**config.mk**
```make
export PLATFORM = ihp-sg13g2
export DESIGN_NAME = data_mem_loader
export DESIGN_NICKNAME = d
export VERILOG_FILES = /design/src/rtl/data_mem_loader.sv
export SDC_FILE = /design/constraint.sdc
export NUM_CORES = 1
export LEC_CHECK = 0
export CAP_MARGIN = 20
export CORE_MARGIN = 20
export CORE_UTILIZATION = 55
export CTS_CLUSTER_DIAMETER = 150
export DETAILED_ROUTE_END_ITERATION = 10
export DONT_BUFFER_PORTS = 1
export GPL_TIMING_DRIVEN = 0
export PLACE_DENSITY = 0.77
export SKIP_CTS_REPAIR_TIMING = 1
export SLEW_MARGIN = 20
export SYNTH_ARGS = -nofsm -noshare
export SYNTH_HDL_FRONTEND = slang
export SYNTH_SLANG_ARGS = --single-unit
```
**constraint.sdc**
```tcl
create_clock -name clk -period 1.7 [get_ports clk]
set_input_delay 0.085 -clock clk [delete_from_list [all_inputs] [get_ports clk]]
set_output_delay 0.085 -clock clk [all_outputs]
set_load 0.03 [all_outputs]
```
**src/rtl/data_mem_loader.sv**
```systemverilog
// Streams a block of words into the data cache from the top of data memory downwards,
// holding the CPU in reset while the load runs.
module data_mem_loader #(
    parameter logic [31:0] BASE_ADDR = 32'd4092,
    parameter logic [31:0] ADDR_STEP = 32'd4
) (
    input  logic        clk,
    input  logic        reset,
    input  logic        start,
    input  logic [9:0]  count,
    input  logic        in_valid,
    input  logic [31:0] in_data,
    output logic        in_ready,
    output logic        mem_enable,
    output logic        mem_write_enable,
    output logic [31:0] mem_address,
    output logic [31:0] mem_input_data,
    output logic        cpu_hold,
    output logic        busy,
    output logic        done,
    output logic [9:0]  words_written,
    output logic [1:0]  state_dbg
);

    // Handshake: a word moves on the rising edge where in_valid and in_ready are both 1;
    // in_ready is high only while waiting for data, and in_valid may be held high freely.
    typedef enum logic [1:0] {
        IDLE      = 2'd0,
        WAIT_DATA = 2'd1,
        WRITE     = 2'd2,
        DONE      = 2'd3
    } state_t;

    state_t      state_q, state_d;
    logic [31:0] addr_q, addr_d;
    logic [31:0] data_q, data_d;
    logic [9:0]  count_q, count_d;
    logic [9:0]  words_q, words_d;
    logic [9:0]  words_inc;

    assign words_inc = words_q + 10'd1;

    always_comb begin
        state_d = state_q;
        addr_d  = addr_q;
        data_d  = data_q;
        count_d = count_q;
        words_d = words_q;
        case (state_q)
            IDLE: begin
                if (start) begin
                    if (count != 10'd0) begin
                        count_d = count;
                        addr_d  = BASE_ADDR;
                        words_d = 10'd0;
                        state_d = WAIT_DATA;
                    end else begin
                        state_d = DONE;
                    end
                end
            end
            WAIT_DATA: begin
                if (in_valid) begin
                    data_d  = in_data;
                    state_d = WRITE;
                end
            end
            WRITE: begin
                addr_d  = addr_q - ADDR_STEP;
                words_d = words_inc;
                state_d = (words_inc == count_q) ? DONE : WAIT_DATA;
            end
            DONE: begin
                state_d = IDLE;
            end
            default: begin
                state_d = IDLE;
            end
        endcase
    end

    always_ff @(posedge clk or posedge reset) begin
        if (reset) begin
            state_q <= IDLE;
            addr_q  <= BASE_ADDR;
            data_q  <= 32'd0;
            count_q <= 10'd0;
            words_q <= 10'd0;
        end else begin
            state_q <= state_d;
            addr_q  <= addr_d;
            data_q  <= data_d;
            count_q <= count_d;
            words_q <= words_d;
        end
    end

    // Every control output is a pure decode of the state flop, so none can glitch on inputs.
    assign in_ready         = (state_q == WAIT_DATA);
    assign mem_enable       = (state_q == WRITE);
    assign mem_write_enable = (state_q == WRITE);
    assign busy             = (state_q != IDLE);
    assign cpu_hold         = (state_q != IDLE);
    assign done             = (state_q == DONE);
    assign mem_address      = addr_q;
    assign mem_input_data   = data_q;
    assign words_written    = words_q;
    assign state_dbg        = state_q;

endmodule

```
==> results.txt, run 1 <==
The number of buffer cells added on primary ports is 0. The maximum cell stage delay along the critical path came out at 0.28 ns. In the detailed route, the total length drawn on Metal4 is approximately 450 um. The layout overhead on the synthesized area is 18.2%. The number of placed I/O pins came out at ~130. The detailed-route wire length per cell came out at 34.9 um. Of all nets on the critical path, the largest fanout is 8.

Setup repair after global routing left no endpoint under its margin. The launching instance or port of the critical path is state_dbg[0]. The detailed-router iteration count before antenna repair came out at 4. After layout, the design draws a total of 6.79 mW. The setup path with the least slack is of type reg -> reg.

The remaining antenna violation count is 0. The floorplan die height is about 160 um. The buffer cell driving the clock tree root is sg13g2_buf_4. The worst register-to-register path ends at mem_input_data[0]. The static leakage power is 331 nW. The floorplan step defined a die boundary enclosing ~0.025 mm^2. The maximum frequency from static timing analysis came out at 622 MHz. The normalized max-slew margin came out at 0.859.

The synthesized area divided by synthesized cell count came out at between 15 and 20 um^2. The proportion of netlist area held by the largest area contributor is 0.540. Of the available clock period, the critical path in the final layout requires 0.946. Across the VDD grid, the largest voltage drop is 0.0222 V. The clock net sink count is 84. The final weighted congestion in routability-driven placement is ~0.51. The number of antenna violations at the first check in global routing was 0.

The flow ran to the end, but the final reports show violations. The largest total area in the synthesized netlist belongs to sg13g2_dfrbpq_1. The floorplan row count came out at 30.

The final number of setup-violating endpoints is 0. The number of max-fanout violations in the final report came out at 1. The total area inside the core boundary comes to about 0.013 mm^2. The kind of launch point of the worst setup path is a register. The final layout contains routed wiring with a total length of ~18 mm. The sequential area share after synthesis came out at 0.540.

Grouping stages by cell kind, the critical path spends the most delay in buffers and inverters. The DRC violations left is 0. The number of CTS-inserted buffers is 17. Clock latency on the worst-skew pair, taken at its later pin, is about 0.34 ns. In the synthesized netlist the dominant register cell turns out to be sg13g2_dfrbpq_1.

The path type of the worst min-delay path is in -> reg. The worst endpoint data arrival time came out at 1.82 ns. The uppermost signal routing layer after detailed routing is Metal4. The number of hold violations in the final report came out at 0. The placed wire-length estimate after detailed placement came out at 12.9 mm. The reg-to-reg setup timing slack is 0.09 ns.

The number of DRC markers after the initial detailed-route iteration is roughly 190. The checks that failed: fanout limit. Counting stages on the worst path, the most repeated cell is sg13g2_buf_1. The post-route minimum period came out at 1.61 ns. The first global-routing pass estimated ~24 mm of wire. The summed area of non-filler cells in the final layout came out at 0.00901 mm^2. The cell area after synthesis is around 0.0076 mm^2. The post-place setup slack came out at -0.0778 ns. During tapcell insertion the tool placed 0 well taps.

STA classifies the critical path endpoint as a register. The number of cells on the worst reg-to-reg path is 6. In this run the deepest clock path goes through 2 buffers. The number of instances in the synthesized netlist came out at 413. The count of unique library cells instantiated by Yosys came out at 28. The worst path setup slack after routing came out at around 0.092 ns.

Among all stages on the critical path, the largest delay is contributed by sg13g2_dfrbpq_1. The fill cell instance count of the final layout is between 600 and 700. The initial utilization of the core area, before any placement, comes to 0.574. The mean number of vias per cell is between 6 and 7. After detailed routing, the wire length on Metal2 is 9.72 mm. In the final layout, the share of cells above drive strength 1 is 0.0645. The actual slew at the worst max-slew pin came out at approximately 0.35 ns. After clock tree synthesis, the clock-pin slew on the worst setup and hold paths is 0.04 ns. In this run the power density over the cells is approximately 750 mW/mm^2.

By area the synthesized netlist is led by sg13g2_dfrbpq_1, sg13g2_mux2_1, sg13g2_o21ai_1. The total of flip-flops plus latches after synthesis came out at 84. The H-tree depth is 4. The number of global-route vias before repair is 3185. The number of warnings printed during yosys synthesis came out at 1. The die width is roughly 160 um. Counting buffers and inverters, the worst setup path is 6 cells deep.

The overall via count from detail_route came out at approximately 3400. The worst path buffer plus inverter count is 3. The post-layout net count came out at 548. In the global route stage, overall resource usage came out at 0.0883. The reg-to-reg critical path startpoint is state_dbg[0]. The critical path goes through buf_2 -> nor2b_2 -> nand2_1 -> buf_1 -> buf_1 -> mux2_1.

The clock skew after layout is between 0.002 and 0.003 ns. The critical path capture point is mem_input_data[0]. The max-capacitance violation count came out at 0. The placed standard-cell area came out at around 0.0078 mm^2. 0 antenna diodes ended up in the layout. For the worst setup path, the data required time is between 1.5 and 2 ns.

The total length of routed Metal3 wires is 7.72 mm. The pin count of the biggest net entering global routing is 17. The final count of pins violating max slew is 0. TritonCTS built the clock tree.

Global routing finished with a remaining overflow of 0.
==> cell usage in the layout, fill, tap and decap left out, types with 2 or more instances in the layout <==
master,synthesis,routed
sg13g2_nor3_2,1,2
sg13g2_inv_1,21,31
sg13g2_xor2_1,7,7
sg13g2_or4_1,8,8
sg13g2_nand2_1,21,21
sg13g2_o21ai_1,39,39
sg13g2_a21o_1,11,11
sg13g2_a22oi_1,3,3
sg13g2_or3_1,5,5
sg13g2_xnor2_1,14,14
sg13g2_buf_4,0,2
sg13g2_nand4_1,11,11
sg13g2_dfrbpq_1,84,84
sg13g2_a21oi_1,14,14
sg13g2_or2_1,9,9
sg13g2_nor3_1,7,6
sg13g2_buf_2,5,7
sg13g2_nor4_1,10,10
sg13g2_tielo,1,2
sg13g2_nor4_2,2,2
sg13g2_dlygate4sd3_1,0,43
sg13g2_buf_1,25,48
sg13g2_nor2_1,27,26
sg13g2_and4_1,2,2
sg13g2_mux2_1,47,47
sg13g2_buf_8,0,16
sg13g2_nor2b_1,3,2
sg13g2_and2_1,7,7
sg13g2_nand3_1,21,21
sg13g2_nand2b_1,7,7
==> through the flow <==
step	utilization	setup TNS, ns	std cells	hold WS, ns
floorplan	-	0	414	0.181
global placement	0.575	0	414	0.189
detailed placement	0.589	-1.18	440	0.205
CTS	0.623	-1.53	469	-0.162
global route	0.678	0	512	0.0123
finish	0.678	0	512	0.0168
==> Yosys cell counts (all sizes together), types with 8 or more instances <==
cell type / number
a21o: 11
a21oi: 14
buf: 30
dfrbpq: 84
inv: 21
mux2: 47
nand2: 21
nand3: 21
nand4: 11
nor2: 27
nor3: 8
nor4: 12
o21ai: 39
or2: 9
or4: 8
xnor2: 14
==> area by class of cell <==
cell class | count | area (um^2) | area share
buffer | 30 | 230 | 0.0256
clock buffer | 17 | 392 | 0.0435
clock inverter | 12 | 65.3 | 0.00725
inverter | 21 | 122 | 0.0135
multi-input combinational | 277 | 3170 | 0.352
sequential | 84 | 4120 | 0.457
tie | 2 | 14.5 | 0.00161
timing repair buffer | 69 | 898 | 0.0997
==> cells by family (layout without fill, tap and decap cells) <==
group | Yosys count | after routing | share of synthesized area
simple gates | 142 | 142 | 0.177
xor+xnor | 21 | 21 | 0.0400
mux | 47 | 47 | 0.112
compound gates | 67 | 67 | 0.0857
flops | 84 | 84 | 0.540
other cells | 1 | 2 | 0.000952
buf+inv | 51 | 149 | 0.0448
==> routing by layer <==
metal | GRT usage | vias to the layer above
Metal1 | - | 1699
Metal3 | 0.136 | 70
Metal4 | 0.00224 | 0
Metal2 | 0.226 | 1634
Metal5 | 0 | -
==> where the power goes <==
| part | switching, mW | total (mW) | internal (mW) |
|---|---|---|---|
| Combinational | 0.713 | 1.36 | 0.651 |
| Clock | 0.540 | 1.27 | 0.731 |
| Sequential | 0.692 | 4.15 | 3.46 |
==> worst min path at each step <==
stage / start / end / slack [ns] / cells past startpoint
6_report: start / count_q[9] / 0.02 / 3
3_5_place_dp: count[4] / count_q[4] / 0.21 / 2
5_1_grt: start / count_q[9] / 0.01 / 3
2_1_floorplan: count[4] / count_q[4] / 0.18 / 2
4_1_cts: count[4] / count_q[4] / -0.16 / 2
3_3_place_gp: count[4] / count_q[4] / 0.19 / 2
==> worst min-delay path, cell delays in order <==
cell	delay, ns
sg13g2_inv_1	0.04
sg13g2_nor3_2	0.06
sg13g2_mux2_1	0.11
==> flip-flops by register name (all words and copies together), names as in the netlist <==
signal / cells
state_dbg: 2
words_written: 10
count_q: 10
mem_address: 30
mem_input_data: 32
(Power assumes the default switching activity.)
==> run 2: changes to the inputs <==
RECOVER_POWER = 25   (was default)
==> run 2 against run 1 <==
  * The run still ends with fanout limit unresolved
  * Die area unchanged
  * Via count increased by 0.12%
  * Core utilization about the same
  * Wire length about the same
  * Global-route usage unchanged
  * Fmax about the same
  * Largest cell class unchanged
==> results.txt, run 2 (synthesized netlist as in run 1, its figures left out) <==
The flow ran to the end, but the final reports show violations. The final reports fail on fanout limit. The clock skew after layout came out at ~0.0029 ns. The power per cell area is between 700 and 800 mW/mm^2. The aggregate global-route resource usage came out at 0.0883. The startpoint identified for the worst register-to-register timing path is state_dbg[0]. Of the cells placed in the final design, the portion with a size suffix greater than 1 is 0.0625.

Leaving out fill and tap cells, the most frequent cells in the layout are sg13g2_dfrbpq_1, sg13g2_buf_1, sg13g2_mux2_1. The required time at the worst-slack endpoint came out at about 1.9 ns. The worst path setup slack after routing is just over 0.09 ns. The final worst hold slack is between 0.015 and 0.02 ns.

The worst-path maximum fanout came out at 8. The leftover overflow at the end of global routing is 0. The startpoint identified for the worst hold timing path is start.

The class of the most critical setup path is reg -> reg. The normalized max-slew margin is 0.859. The number of max-fanout violations in the final report came out at 1. The final count of pins violating max slew is 0.

The DRC violations left came out at 0. The initial core utilization came out at 0.574. The overall power is 6.79 mW. The die covers roughly 0.025 mm^2.

The number of hold violations in the final report is 0. The mean number of vias per cell is 6.65. Dividing the detail-routed wire length by the instance count gives between 30 and 40 um. TritonCTS created 17 clock buffers.

The congestion estimate from routability-driven global placement came to between 0.5 and 0.6. In this design, the stage delay of the slowest critical-path cell is between 0.2 and 0.3 ns. The number of buffer cells added on primary ports is 0.

Setup repair after global routing left no endpoint under its margin. The number of global-route vias before repair came to ~3200. STA classifies the critical path endpoint as a register. The worst register-to-register path ends at mem_input_data[0].

For this run, the top clock speed supported by timing is slightly above 600 MHz. The first global-routing pass estimated roughly 24 mm of wire. The diode insertion count for antenna repair is 0. Summed over all layers, the routed wires come to approximately 18 mm. The floorplan row count came out at 30. The switching power is about 1.9 mW. The H-tree depth came out at 4. The clock-pin slew reported for the worst setup and hold paths after clock tree synthesis is approximately 0.04 ns. The placed wire-length estimate after detailed placement is 12.9 mm. The die is between 150 and 200 um tall. The summed area of non-filler cells in the final layout came out at 0.00901 mm^2. The number of tap cells added at floorplan is 0. The proportion of power drawn by flip-flops and latches is 0.612. The most critical setup path has its startpoint at state_dbg[0]. The static leakage power is 331 nW. Entering global routing, the biggest net connects 17 pins.

The post-route minimum period is roughly 1.6 ns. The max-capacitance violation count came out at 0. The die width came out at roughly 160 um. The flip-flop count of the largest register after layout came out at 32. The worst-path cell with the longest stage delay is sg13g2_dfrbpq_1. TritonCTS built the clock tree. The clock latency at the later pin of the worst-skew pair is approximately 0.34 ns. The first detailed-routing pass ran for 4 iterations.

For hold timing, the worst endpoint is count_q[9]. Counting every sink on the clock net gives between 80 and 90. The kind of launch point of the worst setup path is a register. The worst path buffer plus inverter count is 3. The cell sitting at the root of the clock tree is a sg13g2_buf_4. The post-layout net count is around 550. Setup violations remaining at the end of the flow were counted as 0. The signal on the critical path passes through buf_2 -> nor2b_2 -> nand2_1 -> buf_1 -> buf_1 -> mux2_1. Pin placement for this block handled ~130 I/O pins. For the pin with the worst max-slew slack, the measured transition is between 0.3 and 0.4 ns. In this run the cell area measured after placement is between 0.007 and 0.008 mm^2. The detailed router finished its first iteration with roughly 190 violations. The share of total power dissipated in the clock network is 0.187. On the critical path the largest part of the delay comes from buffers and inverters.

The remaining antenna violation count came out at 0. The post-place setup slack is -0.0778 ns. The cell depth of the worst flop-to-flop path came out at 6. The leading cell type in the layout, fill and taps excluded is sg13g2_dfrbpq_1. The core box area came out at 0.0133 mm^2. The setup TNS is 0 ns. The reg-to-reg setup timing slack is just over 0.09 ns. The number of antenna violations at the first check in global routing is 0. Compared with the post-synthesis result, the final layout area differs by 18.2%.

The fraction of power spent switching nets is 0.287. The detailed router placed roughly 3400 vias in this run. The path type of the worst min-delay path is in -> reg. The cell internal power dissipation is ~4.8 mW. The critical path's most frequent cell is sg13g2_buf_1. The maximum resistive drop on vdd came out at 0.0222 V. The hold-critical path depth is 3. At the worst endpoint, the arrival time is ~1.8 ns.

The period utilization came out at 0.946. The clock tree buffer depth is 2. The logic gate share of total power is 0.201.
run 2: cell count changes in the layout (fill, tap and decap cells not counted):
cell          change
sg13g2_inv_1      +1
sg13g2_inv_2      -1
run 2: worst max-delay path by stage:
stage	to	slack (ns)	cells after the start
floorplan	mem_input_data[0]	0.30	5
CTS	mem_enable	-0.15	6
finish	mem_input_data[0]	0.09	6
global placement	words_written[5]	0.05	7
global route	mem_address[28]	0.008	7
detailed placement	mem_address[21]	-0.08	8
run 2: power by group through the flow:
| stage | clock network [mW] | logic [mW] | registers [mW] |
|---|---|---|---|
| detailed placement | 0 | 1.25 | 4.17 |
| CTS | 1.29 | 1.26 | 4.15 |
| global placement | 0 | 1.16 | 4.16 |
| floorplan | 0 | 0.978 | 4.04 |
| finish | 1.27 | 1.36 | 4.15 |
| global route | 1.38 | 1.47 | 4.20 |
run 2: routing by layer:
layer,up-vias,track usage,routed length (um)
Metal1,1699,-,-
Metal2,1641,0.226,9730
Metal3,67,0.136,7720
Metal4,0,0.00224,432
Metal5,-,0,0
run 2: worst min-delay path, delay by kind of cell:
kind	cells	cell delay [ns]
buffers and inverters	1	0.04
muxes	1	0.11
and+or+nand+nor	1	0.06
run 2: per-stage QoR:
stage | util | std cells
final | 0.678 | 512
after floorplan | - | 414
after global placement | 0.575 | 414
after detailed placement | 0.589 | 440
after global routing | 0.678 | 512
after CTS | 0.623 | 469
run 2: cell type report:
type	count	area (um^2)
plain buffers	30	230
fillers	607	4270
inverters	21	120
clock inverters	12	65.3
multi-input cells	277	3170
repair buffers	69	898
clock buffers	17	392
tie cells	2	14.5
flip-flops and latches	84	4120
